`src/rtl/m2v_coef_buf.sv`:
```
// m2v_coef_buf: two-bank coefficient buffer between inverse-scan/dequant and the IDCT.
// The writer pulls 64 sign-magnitude coefficients per block in raster order and stores
// them as saturated two's complement. The reader streams each block out column-major
// (or raster) with a valid/ready handshake. Two banks let one block fill while the
// other drains. OUT_W is expected to be in 2..13.
module m2v_coef_buf #(
  parameter int OUT_W     = 12,
  parameter bit TRANSPOSE = 1'b1
) (
  input  logic             clk,
  input  logic             reset_n,
  input  logic             softreset,
  output logic             ready_buf,
  input  logic             blk_start,
  input  logic             blk_coded,
  input  logic             coef_sign,
  input  logic [11:0]      coef_data,
  output logic             coef_next,
  output logic [OUT_W-1:0] out_data,
  output logic             out_valid,
  input  logic             out_ready,
  output logic             out_last
);

  typedef enum logic [1:0] {W_IDLE, W_FILL, W_ZERO} wstate_e;
  typedef enum logic       {R_IDLE, R_SEND} rstate_e;

  localparam logic [12:0] POS_LIM = 13'((1 << (OUT_W - 1)) - 1);
  localparam logic [12:0] NEG_LIM = 13'(1 << (OUT_W - 1));

  // Both banks in one array, addressed {bank, index}
  logic [OUT_W-1:0] mem [128];

  wstate_e          wstate_q, wstate_d;
  logic             wbank_q, wbank_d;
  logic [5:0]       widx_q, widx_d;
  logic [1:0]       full_q, full_d;
  logic             old_q, old_d;
  rstate_e          rstate_q, rstate_d;
  logic             rbank_q, rbank_d;
  logic [5:0]       ridx_q, ridx_d;
  logic [OUT_W-1:0] out_data_q, out_data_d;
  logic             out_valid_q, out_valid_d;

  logic             wr_en;
  logic [OUT_W-1:0] wr_data;
  logic             set_full;
  logic             clr_full;
  logic [OUT_W-1:0] conv;
  logic [12:0]      mag13;
  logic [12:0]      val13;
  logic             load;
  logic             ld_bank;
  logic [5:0]       ld_idx;

  function automatic logic [5:0] rd_addr(input logic [5:0] k);
    if (TRANSPOSE) return {k[2:0], k[5:3]};
    else           return k;
  endfunction

  assign ready_buf = (wstate_q == W_IDLE) && !(&full_q);
  assign coef_next = (wstate_q == W_FILL);
  assign out_data  = out_data_q;
  assign out_valid = out_valid_q;
  assign out_last  = out_valid_q && (ridx_q == 6'd63);

  // Sign-magnitude to saturated two's complement, 13-bit arithmetic before truncation
  always_comb begin
    mag13 = {1'b0, coef_data};
    val13 = '0;
    if (!coef_sign) val13 = (mag13 > POS_LIM) ? POS_LIM : mag13;
    else            val13 = 13'd0 - ((mag13 > NEG_LIM) ? NEG_LIM : mag13);
    conv = val13[OUT_W-1:0];
  end

  // Writer: pick an empty bank on blk_start, then write 64 words (pulled or zero)
  always_comb begin
    wstate_d = wstate_q;
    wbank_d  = wbank_q;
    widx_d   = widx_q;
    wr_en    = 1'b0;
    wr_data  = '0;
    set_full = 1'b0;
    case (wstate_q)
      W_IDLE: begin
        if (blk_start && ready_buf) begin
          wstate_d = blk_coded ? W_FILL : W_ZERO;
          wbank_d  = full_q[0];
          widx_d   = '0;
        end
      end
      W_FILL, W_ZERO: begin
        wr_en   = 1'b1;
        wr_data = (wstate_q == W_FILL) ? conv : '0;
        widx_d  = widx_q + 6'd1;
        if (widx_q == 6'd63) begin
          set_full = 1'b1;
          wstate_d = W_IDLE;
        end
      end
      default: wstate_d = W_IDLE;
    endcase
  end

  // Reader: start on the oldest full bank, step on accept, chain to the other bank without a bubble
  always_comb begin
    rstate_d    = rstate_q;
    rbank_d     = rbank_q;
    ridx_d      = ridx_q;
    out_data_d  = out_data_q;
    out_valid_d = out_valid_q;
    clr_full    = 1'b0;
    load        = 1'b0;
    ld_bank     = rbank_q;
    ld_idx      = ridx_q;
    case (rstate_q)
      R_IDLE: begin
        if (|full_q) begin
          load    = 1'b1;
          ld_bank = full_q[old_q] ? old_q : ~old_q;
          ld_idx  = '0;
        end
      end
      R_SEND: begin
        if (out_valid_q && out_ready) begin
          if (ridx_q == 6'd63) begin
            clr_full = 1'b1;
            if (full_q[~rbank_q]) begin
              load    = 1'b1;
              ld_bank = ~rbank_q;
              ld_idx  = '0;
            end else begin
              rstate_d    = R_IDLE;
              out_valid_d = 1'b0;
            end
          end else begin
            load   = 1'b1;
            ld_idx = ridx_q + 6'd1;
          end
        end
      end
      default: rstate_d = R_IDLE;
    endcase
    if (load) begin
      rstate_d    = R_SEND;
      rbank_d     = ld_bank;
      ridx_d      = ld_idx;
      out_valid_d = 1'b1;
      out_data_d  = mem[{ld_bank, rd_addr(ld_idx)}];
    end
  end

  // Full flags and fill order. old_q names the bank filled first; a completed fill
  // only becomes oldest if the other bank is not still waiting to be read.
  always_comb begin
    full_d = full_q;
    old_d  = old_q;
    if (clr_full) begin
      full_d[rbank_q] = 1'b0;
      old_d           = ~rbank_q;
    end
    if (set_full) begin
      full_d[wbank_q] = 1'b1;
      if (!full_q[~wbank_q]) old_d = wbank_q;
    end
  end

  // State registers with async active-low reset and synchronous softreset
  always_ff @(posedge clk or negedge reset_n) begin
    if (!reset_n) begin
      wstate_q    <= W_IDLE;
      wbank_q     <= 1'b0;
      widx_q      <= '0;
      full_q      <= '0;
      old_q       <= 1'b0;
      rstate_q    <= R_IDLE;
      rbank_q     <= 1'b0;
      ridx_q      <= '0;
      out_data_q  <= '0;
      out_valid_q <= 1'b0;
    end else if (softreset) begin
      wstate_q    <= W_IDLE;
      wbank_q     <= 1'b0;
      widx_q      <= '0;
      full_q      <= '0;
      old_q       <= 1'b0;
      rstate_q    <= R_IDLE;
      rbank_q     <= 1'b0;
      ridx_q      <= '0;
      out_data_q  <= '0;
      out_valid_q <= 1'b0;
    end else begin
      wstate_q    <= wstate_d;
      wbank_q     <= wbank_d;
      widx_q      <= widx_d;
      full_q      <= full_d;
      old_q       <= old_d;
      rstate_q    <= rstate_d;
      rbank_q     <= rbank_d;
      ridx_q      <= ridx_d;
      out_data_q  <= out_data_d;
      out_valid_q <= out_valid_d;
    end
  end

  // Bank storage write port; contents survive reset
  always_ff @(posedge clk) begin
    if (wr_en) mem[{wbank_q, widx_q}] <= wr_data;
  end

endmodule

```
`config.mk`:
```
export PLATFORM = asap7
export DESIGN_NAME = m2v_coef_buf
export DESIGN_NICKNAME = d
export VERILOG_FILES = /design/src/rtl/m2v_coef_buf.sv
export SDC_FILE = /design/constraint.sdc
export NUM_CORES = 2
export LEC_CHECK = 0
export ABC_AREA = 1
export BUFFER_PORTS_ARGS = -buffer_cell BUFx2_ASAP7_75t_R
export CAP_MARGIN = 20
export CORE_MARGIN = 1
export CORE_UTILIZATION = 40
export CORNER = TC
export DETAILED_ROUTE_END_ITERATION = 6
export GPL_ROUTABILITY_DRIVEN = 1
export PLACE_DENSITY = 0.63
export REMOVE_ABC_BUFFERS = 1
export SETUP_SLACK_MARGIN = 10.0
export SYNTH_ARGS = -nofsm -noshare
export SYNTH_HDL_FRONTEND = slang
export SYNTH_SLANG_ARGS = --single-unit
```
`constraint.sdc`:
```
# times in ps, capacitances in fF
create_clock -name clk -period 536 [get_ports clk]
set_clock_uncertainty 5 [all_clocks]
set_input_delay 53.6 -clock clk [delete_from_list [all_inputs] [get_ports clk]]
set_output_delay 53.6 -clock clk [all_outputs]
set_load 0.5 [all_outputs]
```
After elaboration in Yosys (flattened, before gate mapping):

Memories as Yosys holds them, arrays and structs flattened.
Cells that the tools add are included.

* bits in registers: 33
* memory bits (writable): 1536
* output and inout port bits: 16
* memories: 1

Memories
* mem: words 128, width 12, rd ports 1, clocked after memory_dff 0, wr ports 1, line 32 `logic [OUT_W-1:0] mem [128];`

* $add $sub $neg: 3
* $lt $le $gt $ge: 9
* equality and inequality tests: 7
* muxes and demuxes: 73
* bitwise gates (word level): 7
* reductions and logical operators: 22

Operators with widths (number)
* $mux W12: 7
* $mux W6: 8
* $mux W1: 44
* $pmux W6 S2: 2
* $mux W2: 7
* $add A6 B1 Y6 const B: 2
* $eq A6 B6 Y1 const B: 2
* $gt A12 B11 Y1 const B: 1
* $gt A12 B12 Y1 const B: 1
* $reduce_bool A3 Y1: 4
* $sub A1 B12 Y12 const A: 1
* $lt A1 B2 Y1 const B: 5
* $reduce_and A2 Y1: 4
* $logic_and A1 B1 Y1: 6
* $ne A3 B3 Y1 const B: 2
* $reduce_bool A2 Y1: 3
* $not A1 Y1: 4
* $pmux W1 S2: 2
* $pmux W2 S2: 1
* $reduce_and A4 Y1: 1
* $reduce_or A2 Y1: 2
* $ne A3 B2 Y1 const B: 1
* $and A2 B2 Y2: 1
* $demux W1 S1: 2
* other kinds (7): 8

Depth between registers and ports, before layout:

* word-level depth: 10
* depth in mapped cells: 18
* depth with buffers taken out: 15

Worst setup path after synthesis:

OpenSTA, ideal clock, no wires.

* path type: reg-to-reg
* start: register rstate_q
* end: register out_data_q[3] (netlist: out_data[3])
* library setup time: 27.9 ps
* arrival time: 382.5 ps
* data required time: 503.1 ps
* setup slack: 120.6 ps
* stages on the path, launching flop included: 16
* buffers on the path: 3
* cell sequence: DFFASRHQNx1 INVx1 NOR2x2 NAND2x1 OA21x2 AOI21x1 BUFx6f BUFx3 BUFx2 AOI21x1 OAI21x1 AOI21x1 OAI21x1 AOI21x1 OAI21x1 NAND3x1

* word-level cells in the longest chain between the ends: 5
* elaborated cells on any way between the ends: 8

Ends and longest elaborated chain
* from (decl): line 39 `rstate_e rstate_q, rstate_d;`
* from (signal assigned): line 198 `rstate_q <= rstate_d;`
* $not A1 Y1
* $pmux W6 S2 or $pmux W1 S2 (tied branches): line 116 `case (rstate_q)`
* $mem_v2 Z128 W12
* $mux W12: line 144 `if (load) begin`
* $mux W12: line 181 `end else if (softreset) begin`
* to (signal assigned): line 201 `out_data_q <= out_data_d;`
* to (decl): line 42 `logic [OUT_W-1:0] out_data_q, out_data_d;`

Parallel ways exist; a longest one is shown, timed or not. The select of a mux whose other input is x is not followed.
A chain may end at the register's enable or synchronous reset.

Final worst setup path:

* start: register full_q[0]
* end: register out_data_q[9] (netlist: out_data[9])

* word-level cells in the longest chain between the ends: 9
* elaborated cells on any way between the ends: 25

Ends and longest elaborated chain
* from (decl): line 37 `logic [1:0] full_q, full_d;`
* from (signal assigned): line 196 `full_q <= full_d;`
* $mux W1 (not written as such) (2 in series): line 128 `if (full_q[~rbank_q]) begin`
* $mux W6 or $mux W1 (tied branches): line 128
* $mux W6 or $mux W1 (tied branches): line 126 `if (ridx_q == 6'd63) begin`
* $mux W6 or $mux W1 (tied branches): line 125 `if (out_valid_q && out_ready) begin`
* $pmux W6 S2 or $pmux W1 S2 (tied branches): line 116
* $mem_v2 Z128 W12
* $mux W12: line 144
* $mux W12: line 181

Parallel ways exist; a longest one is shown, timed or not. The select of a mux whose other input is x is not followed.

==> impl_results.md <==
- Switching pwr: 2.22 mW
- Final period util: 100%
- Worst-path maximum fanout: 35
- Routability congestion estimate: 0.576
- Critical-path cell list: NOR2x2 -> INVx2 -> OAI21x1 -> OAI21x1 -> NAND2x1 -> AOI21x1 -> BUFx6f -> CKINVDCx16 -> BUFx12f -> AOI21x1 -> OAI21x1 -> AOI21x1 -> OAI21x1 -> AOI21x1 -> OAI21x1 -> NAND3x1
- WL M4: 2.94 mm
- Crit start category: register
- Status: complete, but fails checks
- Final ANT Viol Nets: 0
- Fin. max-slew vios: 0
- Buffer and inverter count on the worst path: 4
- Rel. slew slack: 21.1%
- # rows: 208
- CP required: 612 ps
- WS Path Type: register to register
- Syn Area/Cell: 0.121 sq um
- Die footprint: 3420 sq um
- Share of cells above drive strength 1: 8.76%
- Via count: 87,100
- CTS root buf: BUFx16f
- Total track usage: 10.6%
- CTS tree: done
- Worst vdd ir: 3460 uV
- CP endpoint kind: register
- Fillers: 15,100
- Port bufs: 34
- Pint: 6.26 mW
- P&R area growth vs syn: 4.50%
- M2 wire length: 12.3 mm
- Fmax achieved: 1.86 GHz
- Sequential element share of the synthesized area: 36.1%
- Arr. time, crit path: 613 ps
- Distinct cell type count after synthesis: 38
- Clock power share: 39.4%
- Slowest stage delay, CP: 79 ps
- Post-route cell area: 1330 sq um
- Top Family by Delay on Critical Path: compound AO/OA/AOI/OAI gates
- Clock slew at reported path FFs: 18 ps
- Grt total ovfl: 0
- Placed inst area: 1280 sq um
- Post-detail-place hpwl: 20.8 mm
- Sequential share of power: 45.5%
- Synth warn: 1
- Hold WS: 22.0 ps
- Number of setup violations in the final report: 2
- Die Y: 58.5 um
- M3 routed WL: 15.3 mm
- Vias/cell: 7.92
- H-tree depth: 3
- Initial DRC count: 1,353
- Pre-antenna DRT Iters: 4
- P_leak: 1230 nW
- Core Area: 3170 sq um
- Comb pwr share: 15.2%
- Multi-input gate area: 676 sq um
- CTS buffer count: 87
- First-pass GRT wire length: 45.7 mm
- Clock Sinks: 1,569
- Routed WL per cell: 2.82 um
- Mapped Cells: 10,600
- Clk Latency, worst-skew pair: 114 ps
- Least-Margin Pin Slew: 253 ps
- Worst path slowest cell: DFFASRHQNx1
- Starting Density: 40.3%
- Sequential cell area: 460 sq um
- Cells after DPL: 10,800
- Unrepaired setup endpoints after global routing: true
- DRC: 0
- Failing checks: negative setup slack
- Final Hold Viols: 0
- #FFs+latches synth: 1,569
- Setup Total Neg Slack: -3.17 ps
- Min Tclk post-route: 538 ps
- Largest net degree at the start of global routing: 78
- Final net count: 10,300
- Crit-path most repeated cell: OAI21x1
- Max-cap viol count: 0
- Post-Layout Cell Count: 11,000
- Die X: 58.5 um
- Cell Pwr Density: 6350 nW/um^2
- Hold Path Class: input pin to register
- IO Count: 35
- Mapped Area: 1280 sq um
- Antenna Cells: 0
- Switch share: 26.1%
- Vias in the first global route: 77,100
- Final WL: 31.0 mm
- Longest Clk Path Bufs: 3
- Final worst slack: -1.77 ps
path summary, 6_finish.rpt:
check	start	end	slack, ps	depth (start not counted)
worst max-delay path	full_q[0]	out_data[9]	-2	16
worst min-delay path	coef_data[1]	mem[73][1]	22	6
worst max register to register	full_q[0]	out_data[9]	-2	16
worst min register to register	mem[59][10]	mem[59][10]	62	3
max in group asynchronous	reset_n	out_data[3]	441	4
min in group asynchronous	reset_n	out_valid	36	4
tightest hold or removal path, cell delays in order:
cell and delay [ps]:
BUFx2 16, AOI21x1 11, OAI21x1 11, BUFx6f 23, NOR2x1 15, AO21x1 20
final cells by class:
class	count	share of cell area, %
multi-input combinational	6470	50.6
sequential	1569	34.5
inverter	1714	5.67
timing repair buffer	430	3.91
clock buffer	135	3.63
tap	626	1.37
clock inverter	22	0.163
tie	33	0.108
stage by stage:
stage	setup slack, ps	utilization (%)	total power, mW
after floorplan	-11076	-	5.00
after global placement	-5.98	40.3	5.23
after detailed placement	-5.09	40.3	5.24
after CTS	9.23	42.0	8.49
after global routing	-7.48	42.1	8.65
final	-1.77	42.1	8.47
power by group through the flow:
stage	logic (mW)	clock network (mW)	registers (mW)
after global routing	1.35	3.45	3.86
after detailed placement	1.28	0	3.96
final	1.29	3.33	3.85
after global placement	1.27	0	3.96
after floorplan	1.04	0	3.96
after CTS	1.29	3.34	3.86
placed cells by master, fill, tap and decap left out, types with 2 or more instances in the layout:
cell type,Yosys,routed
NAND2x1,643,638
INVx3,1,18
NAND3x1,577,576
INVx2,3,5
BUFx6f,33,148
OAI22x1,2,2
BUFx24,0,103
AND3x1,92,92
INVx8,0,3
AO21x2,1,9
OA21x2,144,144
AND2x4,31,32
INVx5,1,2
BUFx8,0,2
BUFx16f,0,5
NOR2x2,4,7
AO22x1,5,4
AND2x2,111,110
DFFASRHQNx1,33,33
NAND2x2,1,6
OAI21x1,983,983
INVx6,0,2
AO21x1,1326,1318
TIEHIx1,1,33
NOR2x1,1390,1387
BUFx4f,24,13
OR3x1,5,5
AND4x1,5,5
BUFx3,149,194
BUFx2,585,55
INVx1,1708,1703
DFFHQNx1,1536,1536
BUFx10,0,39
AOI21x1,1144,1144
BUFx12f,2,6
registers in the layout, summed over array words and instances, names as in the netlist:
name,cells
full_q,2
mem,1536
old_q,1
out_data,12
out_valid,1
rbank_q,1
ridx_q,6
rstate_q,1
wbank_q,1
widx_q,6
wstate_q,2
Yosys cell counts (all sizes together):
library cell,number,area share [%]
XNOR2,1,0.013
AND3,92,0.63
OR4,1,0.0080
NOR2,1394,9.6
AND5,1,0.0091
NAND2,644,4.4
BUF,815,5.2
AOI21,1144,10
OAI21,983,9.0
AND2,142,1.1
AND4,5,0.040
AO21,1327,9.1
DFFHQN,1536,35
AOI22,1,0.011
DFFASRHQN,33,0.98
TIEHI,1,0.0034
INV,1714,5.9
AO221,1,0.011
AO32,1,0.0091
OR3,5,0.034
OA21,144,1.2
AO22,5,0.051
OAI22,2,0.023
NAND3,577,7.2
cell families after synthesis:
| family | share of synthesized area (%) |
|---|---|
| AO/OA/AOI/OAI | 29.8 |
| buffers and inverters | 11.1 |
| XOR/XNOR | 0.0126 |
| other | 0.00343 |
| flip-flops | 36.1 |
| AND/OR/NAND/NOR | 23.1 |
timing repair:
action                                 in CTS  in global routing
setup endpoints to repair                  12                 12
setup buffers                               6                 15
pin swaps                                   4                 38
gates cloned                                0                  4
endpoints found under the hold margin      45                  0
resized for setup                           5                 37
hold buffers                               11                  0
metal layers:
| layer | GRT usage (%) | share of wire [%] | vias to the layer above |
|---|---|---|---|
| M2 | 26.1 | 40 | 49400 |
| M3 | 22.0 | 49 | 4443 |
| M5 | 1.10 | 1.3 | 6 |
| M7 | 0 | 0 | - |
| M1 | - | - | 33000 |
| M4 | 1.99 | 9.5 | 253 |
| M6 | 0 | 0.019 | 0 |
(Power assumes the default switching activity.)
